### config.mk
export PLATFORM = asap7
export DESIGN_NAME = reply_arbiter_flat
export DESIGN_NICKNAME = d
export VERILOG_FILES = /design/src/rtl/reply_arbiter_pkg.sv /design/src/rtl/reply_arbiter_if.sv /design/src/rtl/reply_arbiter_rr_pick.sv /design/src/rtl/reply_arbiter.sv /design/src/flat_wrapper.sv
export SDC_FILE = /design/constraint.sdc
export NUM_CORES = 1
export LEC_CHECK = 0
export BUFFER_PORTS_ARGS = -buffer_cell BUFx4_ASAP7_75t_R
export CORE_ASPECT_RATIO = 1.4
export CORE_MARGIN = 3
export CORE_UTILIZATION = 40
export CORNER = TC
export DETAILED_ROUTE_END_ITERATION = 8
export PLACE_DENSITY = 0.64
export SLEW_MARGIN = 5
export SYNTH_ARGS = -nofsm -noshare
export SYNTH_HDL_FRONTEND = slang
export SYNTH_SLANG_ARGS = --single-unit
### constraint.sdc
# times in ps, capacitances in fF
create_clock -name clk -period 1050 [get_ports clk]
set_input_delay 52.5 -clock clk [delete_from_list [all_inputs] [get_ports clk]]
set_output_delay 52.5 -clock clk [all_outputs]
set_load 2 [all_outputs]
### src/rtl/reply_arbiter_pkg.sv
// Shared types and helpers for the reply FIFO arbiter.
package reply_arb_pkg;

   typedef enum logic [1:0] {
      IDLE   = 2'd0,
      STREAM = 2'd1,
      FINISH = 2'd2
   } state_t;

   localparam int LEN_W_DEF = 9;

   // Low bit of field i in a vector packed with w-bit fields.
   function automatic int lsb(input int i, input int w);
      return i * w;
   endfunction

endpackage

### src/rtl/reply_arbiter_if.sv
// Reply producer and FIFO write-port bundle; master = arbiter side, slave = producers and FIFO.
interface reply_arbiter_if #(
   parameter int N_REQ = 4,
   parameter int LEN_W = 9
);
   logic [N_REQ-1:0]       req;
   logic [N_REQ*LEN_W-1:0] req_len;
   logic [N_REQ*8-1:0]     src_data;
   logic [N_REQ-1:0]       src_valid;
   logic [N_REQ-1:0]       src_ready;
   logic [N_REQ-1:0]       grant;
   logic [N_REQ-1:0]       done;
   logic                   err_oversize;
   logic                   fifo_wr_en;
   logic [7:0]             fifo_wr_data;
   logic                   fifo_full;
   logic [LEN_W-1:0]       fifo_free;
   logic                   busy;

   modport master (
      input  req, req_len, src_data, src_valid, fifo_full, fifo_free,
      output src_ready, grant, done, err_oversize, fifo_wr_en, fifo_wr_data, busy
   );

   modport slave (
      output req, req_len, src_data, src_valid, fifo_full, fifo_free,
      input  src_ready, grant, done, err_oversize, fifo_wr_en, fifo_wr_data, busy
   );
endinterface

### src/rtl/reply_arbiter_rr_pick.sv
// Combinational round-robin picker: first req&elig bit searching upward from ptr+1.
module rr_pick #(
   parameter int N     = 4,
   parameter int PTR_W = $clog2(N)
) (
   input  logic [N-1:0]     req,
   input  logic [N-1:0]     elig,
   input  logic [PTR_W-1:0] ptr,
   output logic [N-1:0]     pick,
   output logic             valid
);

   always_comb begin
      pick  = '0;
      valid = 1'b0;
      for (int k = 1; k <= N; k++) begin
         logic [PTR_W-1:0] idx;
         idx = PTR_W'((int'(ptr) + k) % N);
         if (!valid && req[idx] && elig[idx]) begin
            pick[idx] = 1'b1;
            valid     = 1'b1;
         end
      end
   end

endmodule

### src/rtl/reply_arbiter.sv
// Round-robin whole-packet arbiter in front of the reply FIFO.
// Optional REPLY_ARB_SKIP_EN: grant the first fitting requester instead of waiting head-of-line.
//
// state  | meaning
// IDLE   | choose a candidate, grant once its packet fits
// STREAM | pass the granted requester's bytes into the FIFO
// FINISH | done pulse cycle; requests are not evaluated
module reply_arbiter import reply_arb_pkg::*; #(
   parameter int N_REQ = 4,
   parameter int DEPTH = 256,
   parameter int LEN_W = LEN_W_DEF
) (
   input logic             clk,
   input logic             rst_n,
   reply_arbiter_if.master bus
);

   localparam int               PTR_W   = $clog2(N_REQ);
   localparam logic [LEN_W-1:0] DEPTH_L = LEN_W'(DEPTH);

   state_t           state;
   logic [N_REQ-1:0] grant;
   logic [N_REQ-1:0] done;
   logic             err_oversize;
   logic             busy;
   logic [LEN_W-1:0] remaining;
   logic [PTR_W-1:0] ptr;

   logic [N_REQ-1:0] pick;
   logic             pick_valid;
   logic [PTR_W-1:0] pick_idx;
   logic [LEN_W-1:0] sel_len;
   logic [7:0]       sel_data;
   logic             sel_valid;
   logic             wr_en;

`ifdef REPLY_ARB_SKIP_EN
   logic [N_REQ-1:0] fit_mask;
   logic [N_REQ-1:0] skipped;
   logic [N_REQ-1:0] pick_norm, pick_skip;
   logic             valid_norm, valid_skip;

   always_comb begin
      fit_mask = '0;
      for (int i = 0; i < N_REQ; i++) begin
         fit_mask[i] = (bus.req_len[lsb(i, LEN_W) +: LEN_W] > DEPTH_L) ||
                       (bus.req_len[lsb(i, LEN_W) +: LEN_W] <= bus.fifo_free);
      end
   end

   rr_pick #(.N(N_REQ), .PTR_W(PTR_W)) u_pick_skip (
      .req(bus.req & skipped), .elig(fit_mask), .ptr(ptr),
      .pick(pick_skip), .valid(valid_skip)
   );

   rr_pick #(.N(N_REQ), .PTR_W(PTR_W)) u_pick (
      .req(bus.req), .elig(fit_mask), .ptr(ptr),
      .pick(pick_norm), .valid(valid_norm)
   );

   // Previously skipped requesters win outright once they fit, bounding starvation.
   assign pick       = valid_skip ? pick_skip : pick_norm;
   assign pick_valid = valid_skip | valid_norm;

   always_ff @(posedge clk or negedge rst_n) begin
      if (!rst_n) begin
         skipped <= '0;
      end else if (state == IDLE && pick_valid) begin
         skipped <= (skipped | (bus.req & ~fit_mask)) & ~pick & bus.req;
      end else begin
         skipped <= skipped & bus.req;
      end
   end
`else
   rr_pick #(.N(N_REQ), .PTR_W(PTR_W)) u_pick (
      .req(bus.req), .elig({N_REQ{1'b1}}), .ptr(ptr),
      .pick(pick), .valid(pick_valid)
   );
`endif

   always_comb begin
      sel_len   = '0;
      sel_data  = '0;
      sel_valid = 1'b0;
      pick_idx  = '0;
      for (int i = 0; i < N_REQ; i++) begin
         if (pick[i]) begin
            sel_len  = sel_len | bus.req_len[lsb(i, LEN_W) +: LEN_W];
            pick_idx = PTR_W'(i);
         end
         if (grant[i]) begin
            sel_data  = sel_data | bus.src_data[lsb(i, 8) +: 8];
            sel_valid = sel_valid | bus.src_valid[i];
         end
      end
   end

   assign wr_en = (state == STREAM) && sel_valid && !bus.fifo_full;

   always_ff @(posedge clk or negedge rst_n) begin
      if (!rst_n) begin
         state        <= IDLE;
         grant        <= '0;
         done         <= '0;
         err_oversize <= 1'b0;
         busy         <= 1'b0;
         remaining    <= '0;
         ptr          <= PTR_W'(N_REQ - 1);
      end else begin
         done         <= '0;
         err_oversize <= 1'b0;
         case (state)
            IDLE: begin
               if (pick_valid) begin
                  if (sel_len == '0) begin
                     grant <= pick;
                     done  <= pick;
                     ptr   <= pick_idx;
                     busy  <= 1'b1;
                     state <= FINISH;
                  end else if (sel_len > DEPTH_L) begin
                     done         <= pick;
                     err_oversize <= 1'b1;
                     ptr          <= pick_idx;
                     busy         <= 1'b1;
                     state        <= FINISH;
                  end else if (sel_len <= bus.fifo_free) begin
                     grant     <= pick;
                     remaining <= sel_len;
                     ptr       <= pick_idx;
                     busy      <= 1'b1;
                     state     <= STREAM;
                  end
               end
            end
            STREAM: begin
               if (wr_en) begin
                  remaining <= remaining - LEN_W'(1);
                  if (remaining == LEN_W'(1)) begin
                     grant <= '0;
                     done  <= grant;
                     state <= FINISH;
                  end
               end
            end
            FINISH: begin
               grant <= '0;
               busy  <= 1'b0;
               state <= IDLE;
            end
            default: begin
               grant <= '0;
               busy  <= 1'b0;
               state <= IDLE;
            end
         endcase
      end
   end

   assign bus.grant        = grant;
   assign bus.done         = done;
   assign bus.err_oversize = err_oversize;
   assign bus.busy         = busy;
   assign bus.src_ready    = (state == STREAM) ? (grant & {N_REQ{~bus.fifo_full}}) : '0;
   assign bus.fifo_wr_en   = wr_en;
   assign bus.fifo_wr_data = (state == STREAM) ? sel_data : 8'h00;

endmodule

### src/flat_wrapper.sv
// flat-port wrapper written by rule: the top's interface ports become plain ports
module reply_arbiter_flat import reply_arb_pkg::*;
#(
   parameter int N_REQ = 4,
   parameter int DEPTH = 256,
   parameter int LEN_W = LEN_W_DEF
)
  (clk, rst_n, bus_req, bus_req_len, bus_src_data, bus_src_valid, bus_fifo_full, bus_fifo_free, bus_src_ready, bus_grant, bus_done, bus_err_oversize, bus_fifo_wr_en, bus_fifo_wr_data, bus_busy);
  reply_arbiter_if #(.N_REQ(N_REQ), .LEN_W(LEN_W)) bus_i ();
  input logic clk;
  input logic rst_n;
  input wire logic [$bits(bus_i.req)-1:0] bus_req;
  input wire logic [$bits(bus_i.req_len)-1:0] bus_req_len;
  input wire logic [$bits(bus_i.src_data)-1:0] bus_src_data;
  input wire logic [$bits(bus_i.src_valid)-1:0] bus_src_valid;
  input wire logic [$bits(bus_i.fifo_full)-1:0] bus_fifo_full;
  input wire logic [$bits(bus_i.fifo_free)-1:0] bus_fifo_free;
  output wire logic [$bits(bus_i.src_ready)-1:0] bus_src_ready;
  output wire logic [$bits(bus_i.grant)-1:0] bus_grant;
  output wire logic [$bits(bus_i.done)-1:0] bus_done;
  output wire logic [$bits(bus_i.err_oversize)-1:0] bus_err_oversize;
  output wire logic [$bits(bus_i.fifo_wr_en)-1:0] bus_fifo_wr_en;
  output wire logic [$bits(bus_i.fifo_wr_data)-1:0] bus_fifo_wr_data;
  output wire logic [$bits(bus_i.busy)-1:0] bus_busy;
  assign bus_i.req = bus_req;
  assign bus_i.req_len = bus_req_len;
  assign bus_i.src_data = bus_src_data;
  assign bus_i.src_valid = bus_src_valid;
  assign bus_i.fifo_full = bus_fifo_full;
  assign bus_i.fifo_free = bus_fifo_free;
  assign bus_src_ready = bus_i.src_ready;
  assign bus_grant = bus_i.grant;
  assign bus_done = bus_i.done;
  assign bus_err_oversize = bus_i.err_oversize;
  assign bus_fifo_wr_en = bus_i.fifo_wr_en;
  assign bus_fifo_wr_data = bus_i.fifo_wr_data;
  assign bus_busy = bus_i.busy;
  reply_arbiter #(.N_REQ(N_REQ), .DEPTH(DEPTH), .LEN_W(LEN_W)) u_core (.clk(clk), .rst_n(rst_n), .bus(bus_i));
endmodule
==> impl_metrics.yaml, run 1 <==
timing:
  final.setup.tns_ps: 0
  hold_viol_final: 0
  drv_slew: 0
  tightest_slew_ps: 123
  finalClockSkew_ps: 4.20
  setup_violations: 0
  slew_headroom: 0.616
  min_period_over_period: 0.531
  rsz0062_at_grt: "no"
  period_minus_slack_ps: 557
  max_freq_mhz: 1790
global_routing:
  grt_max_degree: 24
  grt_pass1_wl_um: 1950
  overflow: 0
  grt.m2_usage: 0.102
  grt_use_m4: 0.0352
  grt.total_usage: 0.0577
  grt.busiest_layer: "M3"
  grtUsagem3: 0.113
  grt_pass1_vias: 3427
routing:
  drtIter0Drc: 79
  wl_um: 1320
  final_antenna_net_count: 0
  vias_per_cell: 6.97
  routedWlPerCell_um: 2.52
  wl_m4_um: 194
  dr_wl_m3_um: 604
  drt-m2-wl_um: 394
  drcViolationCount: 0
  dr.pass1.iters: 4
  vias: 3650
logic_synthesis:
  syn_avg_cell_area_um2: 0.127
  synthTopCellsByCount: "AND2x2 (30), INVx1 (28), DFFASRHQNx1 (23), AO22x1 (21)"
  ys_seq_area_frac: 0.209
  netlist.area_leader.share: 0.209
  synth_seq_cells: 23
  ys.flop_type: "DFFASRHQNx1"
  synth_cell_types: 40
  synthArstFlopShare: 1.00
  synth.most_common_cell: "AND2x2"
  syn_inst: 328
  syn-cell-area_um2: 41.8
  synth_top_cell_by_area: "DFFASRHQNx1"
  synthTopCellsByArea: "DFFASRHQNx1 (21%), AO22x1 (6.6%), AND2x2 (6.3%)"
  synth.yosys.warnings: 1
pwr:
  cellInternalPower_uw: 129
  cellPowerDensity_mw_per_mm2: 4630
  p_sw_uw: 122
  pwr-share-seq: 0.209
  power_frac_comb: 0.736
  p_leak_uw: 0.0419
  ir_worst_vdd_v: 0.00163
  swShare: 0.486
  p_clk_frac: 0.056
clock_tree:
  clock_sinks: 23
  cts_setup_buffers: 0
  path_clk_slew_ps: 27
  cts_buffers: 3
  cts_hold_buf: 0
  cts-root-buf: "BUFx4"
  cts_buffer_depth: 2
  htree_levels: 1
  cts_tree: "built"
  cts_resized: 0
  worstSkewPairLatency_ps: 54
cells_and_area:
  area_growth_pct: 29.7
  nets: 527
  drive_above_1_share: 0.468
  final_cells: 524
  finish.utilization: 0.544
  antenna_cells: 0
floorplanning:
  die_height_um: 18.1
  num_rows: 43
  die_w_um: 14.6
  io_pins: 111
  coreArea_um2: 99.7
  initial_core_util: 0.419
  die_area_um2: 265
critical_path:
  r2r_setup_slack_ps: 493
  path_class: "flop to flop"
  worstPathArrival_ps: 597
  end_kind: "flop"
  worst-path-max-fanout: 15
  required_ps: 1089
  start_kind: "flop"
placed_design:
  port_buffers: 110
  detailed_place_hpwl_um: 1140
  place.gp.congestion: 0.545
  dp.cells: 520
flow_run:
  cap_violations: 0
status:
  outcome: "completed"
worst_hold_path:
  min_path_type: "primary input to async pin"
[final timing paths]
check | startpoint | endpoint | depth (start not counted)
min in group clk | bus_req_len[28] | u_core.remaining[1]$_DFFE_PN0P_ | 4
worst min register to register | u_core.bus.busy$_DFFE_PN0P_ | u_core.bus.busy$_DFFE_PN0P_ | 2
max in group asynchronous | rst_n | u_core.ptr[0]$_DFFE_PN1P_ | 1
worst max register to register | u_core.ptr[0]$_DFFE_PN1P_ | u_core.remaining[2]$_DFFE_PN0P_ | 10
worst min-delay path | rst_n | u_core.bus.busy$_DFFE_PN0P_ | 1
worst max-delay path | u_core.ptr[0]$_DFFE_PN1P_ | u_core.remaining[2]$_DFFE_PN0P_ | 10
[worst max-delay path: stages, from the launching register on]
cell and delay, ps:
DFFASRHQNx1 112, AOI211x1 44, OA31x2 53, AO22x1 40
AOI221x1 38, NAND2x1 15, OR5x1 53, XNOR2x2 49
NOR2x1 28, AO21x1 60, AO32x1 42
[per-layer routing]
metal,up-vias,share of wire
M1,1418,-
M2,1909,0.30
M3,235,0.46
M4,86,0.15
M5,2,0.097
M6,0,0
M7,-,0
[flip-flops by register name, indices dropped and copies added (netlist names)]
register	flops
u_core.remaining	9
u_core.bus.done	4
u_core.bus.grant	4
u_core.ptr	2
u_core.state	2
u_core.bus.busy	1
u_core.bus.err_oversize	1
[power groups by stage]
| stage | sequential, µW | clock (µW) | combinational [µW] |
|---|---|---|---|
| after floorplan | 45.1 | 0 | 169 |
| after global placement | 52.8 | 0 | 184 |
| after detailed placement | 53.2 | 0 | 184 |
| after CTS | 52.4 | 14.3 | 185 |
| after global routing | 53.4 | 14.9 | 193 |
| final | 52.3 | 14.0 | 184 |
[cell type report]
type / instances / area [µm²]
Multi-Input combinational cell: 249 / 29.1
Sequential cell: 23 / 8.72
Fill cell: 546 / 45.5
Timing Repair Buffer: 110 / 11.2
Tie cell: 23 / 1.01
Tap cell: 86 / 2.51
Inverter: 29 / 1.28
Clock buffer: 4 / 0.379
[stage by stage]
step,power [µW],cell area [µm²],hold slack [ps],setup slack [ps]
5_1_grt,262,54.2,0.610,469
6_report,251,54.2,0.699,493
2_1_floorplan,214,42.7,25.8,583
4_1_cts,251,54.2,1.30,495
3_3_place_gp,237,53.8,64.5,505
3_5_place_dp,238,53.8,64.7,495
[cell usage in the layout, fill, tap and decap left out, drive strengths merged]
master     synthesis  final
XNOR2              4      4
OR4                6      6
AO222              1      1
AO211              1      1
AOI22              5      5
AOI211             4      4
AO221              2      2
AO22              21     21
OAI22              2      2
AND5               1      1
NAND3              2      2
BUF               26    114
NAND2             17     17
OA22               2      2
AOI21              4      4
MAJ                1      1
OA21              18     18
OA31               6      6
NOR3               3      3
AND3              18     18
OR3               17     17
DFFASRHQN         23     23
OR5                2      2
AO21              12     12
OA211             12     12
OAI21              6      6
INV               29     29
AO32              10     10
AND2              30     30
AOI221             8      8
OR2                5      5
TIEHI              1     23
AND4               2      2
NOR2              18     18
AO31               9      9
[cell families (layout without fill, tap and decap cells)]
kind of cell,after synthesis,after routing,share of synthesized area
simple gates,121,121,0.267
buf+inv,55,143,0.0946
flops,23,23,0.209
fa+ha+maj,1,1,0.00314
xor+xnor,4,4,0.0154
compound gates,123,123,0.410
other cells,1,23,0.00105
(Power assumes the default switching activity.)
==> inputs of run 2 (changes only) <==
==> constraint.sdc (replaced) <==
# times in ps, capacitances in fF
create_clock -name clk -period 520 [get_ports clk]
set_input_delay 26 -clock clk [delete_from_list [all_inputs] [get_ports clk]]
set_output_delay 26 -clock clk [all_outputs]
set_load 2 [all_outputs]
==> run 2 against run 1 <==
Final cell count up 3.1%. Design area up 2.6%. Clock power up 100%. Sequential share of layout area down 0.41 points. Core utilization up 1.4 points. Via count up 1.1%. Critical endpoint is now u_core.ptr[0]$_DFFE_PN1P_.
==> impl_metrics.yaml, run 2 (same netlist as run 1, synthesis figures left out) <==
status:
  outcome: "completed"
floorplanning:
  initial_core_util: 0.419
  die_w_um: 14.6
  coreArea_um2: 99.7
  num_rows: 43
  die_area_um2: 265
  die_height_um: 18.1
  io_pins: 111
global_routing:
  grt_pass1_wl_um: 1940
  grt_pass1_vias: 3549
  grt_max_degree: 22
  grt.total_usage: 0.0581
  overflow: 0
timing:
  hold_ws_ps: 9.80
  period_minus_slack_ps: 489
  finalClockSkew_ps: 4.06
  rsz0062_at_grt: "no"
  tightest_slew_ps: 93.6
  drv_slew: 0
  setup_violations: 0
  slew_headroom: 0.708
  hold_viol_final: 0
  final.setup.tns_ps: 0
  min_period_over_period: 0.941
  max_freq_mhz: 2040
routing:
  drcViolationCount: 0
  vias: 3691
  vias_per_cell: 6.84
  dr.pass1.iters: 4
  final_antenna_net_count: 0
  wl_um: 1330
  drtIter0Drc: 120
  routedWlPerCell_um: 2.46
clock_tree:
  cts_buffer_depth: 2
  path_clk_slew_ps: 27
  clock_sinks: 23
  worstSkewPairLatency_ps: 55
  cts_setup_buffers: 0
  cts_buffers: 3
  htree_levels: 1
  cts-root-buf: "BUFx4"
  cts_tree: "built"
critical_path:
  worst_path_largest_cell_delay_ps: 88
  path_class: "flop to flop"
  cp-startpoint: "u_core.ptr[1]$_DFFE_PN1P_"
  cp_cell_sequence: "BUFx3 -> OR2x2 -> AND3x2 -> AOI221x1 -> NAND2x1 -> OR5x1 -> XNOR2x2 -> BUFx3 -> OA31x2 -> AO21x1 -> OA21x2"
  worstPathArrival_ps: 529
  timing.rr.end: "u_core.ptr[0]$_DFFE_PN1P_"
  crit_path_end: "u_core.ptr[0]$_DFFE_PN1P_"
  cp_slowest_cell: "DFFASRHQNx1"
  cp_common_cell: "BUFx3"
  start_kind: "flop"
  required_ps: 560
  r2r_cells: 11
  r2r_setup_slack_ps: 31
  end_kind: "flop"
  worst-path-max-fanout: 14
  r2r-start: "u_core.ptr[1]$_DFFE_PN1P_"
pwr:
  ir_worst_vdd_v: 0.00227
  power_uw: 527
  p_leak_uw: 0.0437
  cellPowerDensity_mw_per_mm2: 9490
cells_and_area:
  finish.utilization: 0.558
  final_common_cell: "BUFx4"
  drive_above_1_share: 0.487
  largest-register: "u_core.remaining"
  layout_common_cells: "BUFx4 (113), AND2x2 (30), INVx1 (28), DFFASRHQNx1 (23), TIEHIx1 (23)"
  reg_top3: "u_core.remaining x9, u_core.bus.done x4, u_core.bus.grant x4"
  area_growth_pct: 33.0
  final_cells: 540
  nets: 543
  antenna_cells: 0
  largest_reg_flops: 9
placed_design:
  place.gp.congestion: 0.557
  detailed_place_hpwl_um: 1140
  port_buffers: 110
  dp.cells: 532
worst_hold_path:
  min_path_type: "primary input to async pin"
flow_run:
  cap_violations: 0
-- run 2: worst min path at each step --
stage,to,depth (start not counted)
floorplan,u_core.ptr[0]$_DFFE_PN1P_,0
global placement,u_core.bus.busy$_DFFE_PN0P_,1
detailed placement,u_core.remaining[2]$_DFFE_PN0P_,1
CTS,u_core.ptr[0]$_DFFE_PN1P_,4
global route,u_core.ptr[0]$_DFFE_PN1P_,4
finish,u_core.ptr[0]$_DFFE_PN1P_,4
-- run 2: metal layers --
| layer | track usage | vias up | share of wire | routed length (µm) |
|---|---|---|---|---|
| M1 | - | 1450 | - | - |
| M2 | 0.102 | 1906 | 0.30 | 398 |
| M3 | 0.116 | 247 | 0.46 | 607 |
| M4 | 0.0342 | 86 | 0.14 | 189 |
| M5 | 0.0340 | 2 | 0.098 | 130 |
| M6 | 0 | 0 | 0 | 0 |
| M7 | 0 | - | 0 | 0 |
-- run 2: final cells by class --
type	instances	area [µm²]
multi-input combinational	249	29.1
clock buffer	4	0.379
fill	583	44.1
sequential	23	8.72
tap	86	2.51
inverter	29	1.28
timing repair buffer	126	12.6
tie	23	1.01
-- run 2: timing repair --
action                    CTS  global route
hold endpoints to repair   23             0
gates resized for setup     0             0
hold buffers                4             0
-- run 2: where the power goes --
group	switching (µW)	internal (µW)
Sequential	16.5	74.8
Clock	15.9	12.4
Combinational	218	190
-- run 2: metrics by stage --
stage / setup slack (ps) / area [µm²]
2_1_floorplan: 53.1 / 42.7
3_3_place_gp: 33.7 / 54.9
3_5_place_dp: 30.8 / 54.9
4_1_cts: 32.0 / 55.6
5_1_grt: 19.2 / 55.6
6_report: 30.9 / 55.6
-- run 2: worst max-delay path: cells and delay by family (launching register included) --
kind / cells / cell delay (ps)
AO/OA/AOI/OAI: 4 / 133
XOR/XNOR: 1 / 34
buffers and inverters: 2 / 68
flip-flops: 1 / 88
AND/OR/NAND/NOR: 4 / 146
==> inputs of run 3 (changes only) <==
--- a/config.mk
+++ b/config.mk
@@ -6,7 +6,6 @@
 export NUM_CORES = 1
 export LEC_CHECK = 0
 export BUFFER_PORTS_ARGS = -buffer_cell BUFx4_ASAP7_75t_R
-export CORE_ASPECT_RATIO = 1.4
 export CORE_MARGIN = 3
 export CORE_UTILIZATION = 40
 export CORNER = TC
==> run 3 against run 2 <==
First-iteration DRC count is 43% lower. Worst hold slack better by 6.9 ps. Total power is 0.79% lower. Combinational power is 1% lower. Design area is 1.5% lower. Clock skew is 1.8 ps higher. Die area is 0.66% lower. Largest cell class unchanged. Worst setup slack worse by 14 ps. Sequential power is 1% lower. Final cell count is 3.5% lower. Clock power is 9.9% higher. Largest power group unchanged.
==> impl_metrics.yaml, run 3 (same netlist as run 1, synthesis figures left out) <==
status:
  outcome: "completed"
timing:
  hold_ws_ps: 16.7
  tightest_slew_ps: 105
  hold_viol_final: 0
  finalClockSkew_ps: 5.90
  slew_headroom: 0.671
  rsz0062_at_grt: "yes"
  setup_violations: 0
  period_minus_slack_ps: 503
  max_freq_mhz: 1990
  drv_slew: 0
  min_period_over_period: 0.968
pwr:
  p_leak_uw: 0.0432
  power_frac_comb: 0.769
  ir_worst_vdd_v: 0.00422
  cellPowerDensity_mw_per_mm2: 9550
  p_clk_frac: 0.059
  power_uw: 523
  swShare: 0.478
  pwr-share-seq: 0.172
  cellInternalPower_uw: 273
  p_sw_uw: 250
clock_tree:
  path_clk_slew_ps: 44
  cts_setup_buffers: 0
  cts_resized: 0
  cts-root-buf: "BUFx2"
  cts_buffer_depth: 2
  htree_levels: 1
  worstSkewPairLatency_ps: 51
  cts_buffers: 3
  cts_tree: "built"
  clock_sinks: 23
routing:
  dr.pass1.iters: 2
  vias_per_cell: 7.14
  drt-m2-wl_um: 423
  routedWlPerCell_um: 2.51
  vias: 3720
  drcViolationCount: 0
  dr_wl_m3_um: 538
  final_antenna_net_count: 0
  wl_m4_um: 193
  wl_um: 1310
  drtIter0Drc: 69
cells_and_area:
  largest_reg_flops: 9
  drive_above_1_share: 0.481
  finish.utilization: 0.555
  reg_top3: "u_core.remaining x9, u_core.bus.done x4, u_core.bus.grant x4"
  layout_common_cells: "BUFx4 (110), AND2x2 (30), INVx1 (28), DFFASRHQNx1 (23), TIEHIx1 (23)"
  fillers: 546
  largest-register: "u_core.remaining"
  final_common_cell: "BUFx4"
  antenna_cells: 0
  nets: 538
  area_growth_pct: 31.1
  final_area_um2: 54.8
critical_path:
  r2r-start: "u_core.ptr[1]$_DFFE_PN1P_"
  cp_slowest_cell: "DFFASRHQNx1"
  worst-path-max-fanout: 9
  start_kind: "flop"
  end_kind: "flop"
  path_class: "flop to flop"
  worst_path_largest_cell_delay_ps: 81
  cp_common_cell: "BUFx3"
  r2r_setup_slack_ps: 17
  cp_cell_sequence: "BUFx3 -> AOI211x1 -> OA31x2 -> BUFx3 -> NAND2x1 -> AND3x1 -> XNOR2x2 -> OR5x1 -> NOR3x1 -> NOR2x1 -> OR4x1 -> AOI22x1"
  worstPathArrival_ps: 535
  required_ps: 552
  timing.rr.end: "u_core.remaining[5]$_DFFE_PN0P_"
  r2r_cells: 12
global_routing:
  overflow: 0
  grt_pass1_vias: 3413
  grt_max_degree: 24
  grt.total_usage: 0.0571
  grt_pass1_wl_um: 1930
worst_hold_path:
  min_path_type: "primary input to async pin"
placed_design:
  detailed_place_hpwl_um: 1110
  place_area_um2: 54.2
  port_buffers: 110
  place.gp.congestion: 0.563
floorplanning:
  die_area_um2: 263
  num_rows: 36
  coreArea_um2: 98.7
  initial_core_util: 0.423
  die_w_um: 16.2
  die_height_um: 16.2
  io_pins: 111
flow_run:
  cap_violations: 0
run 3: changes by cell type in the layout (fill, tap and decap cells not counted), sizes merged:
cell,change
BUF,-5
run 3: power by group through the flow:
stage / combinational, µW / clock [µW] / sequential (µW)
after floorplan: 341 / 0 / 91.1
after CTS: 402 / 31.6 / 90.1
after global placement: 400 / 0 / 91.6
after global routing: 422 / 32.6 / 91.7
final: 402 / 31.1 / 90.0
after detailed placement: 401 / 0 / 91.9
run 3: worst max-delay path by stage:
stage                                         start                              end  cells past startpoint
final                     u_core.ptr[1]$_DFFE_PN1P_  u_core.remaining[5]$_DFFE_PN0P_                     12
after global routing      u_core.ptr[1]$_DFFE_PN1P_  u_core.remaining[5]$_DFFE_PN0P_                     12
after CTS                 u_core.ptr[1]$_DFFE_PN1P_  u_core.remaining[0]$_DFFE_PN0P_                     13
after detailed placement  u_core.ptr[1]$_DFFE_PN1P_  u_core.remaining[5]$_DFFE_PN0P_                     12
after global placement    u_core.ptr[1]$_DFFE_PN1P_  u_core.remaining[1]$_DFFE_PN0P_                     12
after floorplan           u_core.ptr[0]$_DFFE_PN1P_  u_core.remaining[1]$_DFFE_PN0P_                     13
run 3: area by class of cell:
class,instances,area [µm²],share of cell area
sequential,23,8.72,0.159
multi-input combinational,249,29.1,0.531
tie,23,1.01,0.0184
inverter,29,1.28,0.0234
clock buffer,4,0.423,0.00772
tap,72,2.10,0.0383
timing repair buffer,121,12.2,0.222
run 3: worst max-delay path: cells and delay by family (launching register included):
kind / cells / cell delay, ps
AO/OA/AOI/OAI: 3 / 73
XOR/XNOR: 1 / 40
buffers and inverters: 2 / 67
flip-flops: 1 / 81
AND/OR/NAND/NOR: 6 / 220
run 3: metal layers:
metal / share of wire / up-vias / GRT usage
M1: - / 1440 / -
M2: 0.32 / 1943 / 0.110
M3: 0.41 / 257 / 0.102
M4: 0.15 / 80 / 0.0326
M5: 0.12 / 0 / 0.0376
M6: 0 / 0 / 0
M7: 0 / - / 0
run 3: per-stage QoR:
step	worst slack, ps	TNS, ps	cells
2_1_floorplan	53.1	0	350
3_3_place_gp	37.1	0	515
3_5_place_dp	27.4	0	515
4_1_cts	20.1	0	521
5_1_grt	-0.239	-0.239	521
6_report	16.5	0	521
run 3: timing repair:
| item | 4_1_cts | 5_1_grt |
|---|---|---|
| endpoints found under the hold margin | 23 | 0 |
| hold buffers | 2 | 0 |
| endpoints found under the setup margin | 0 | 1 |
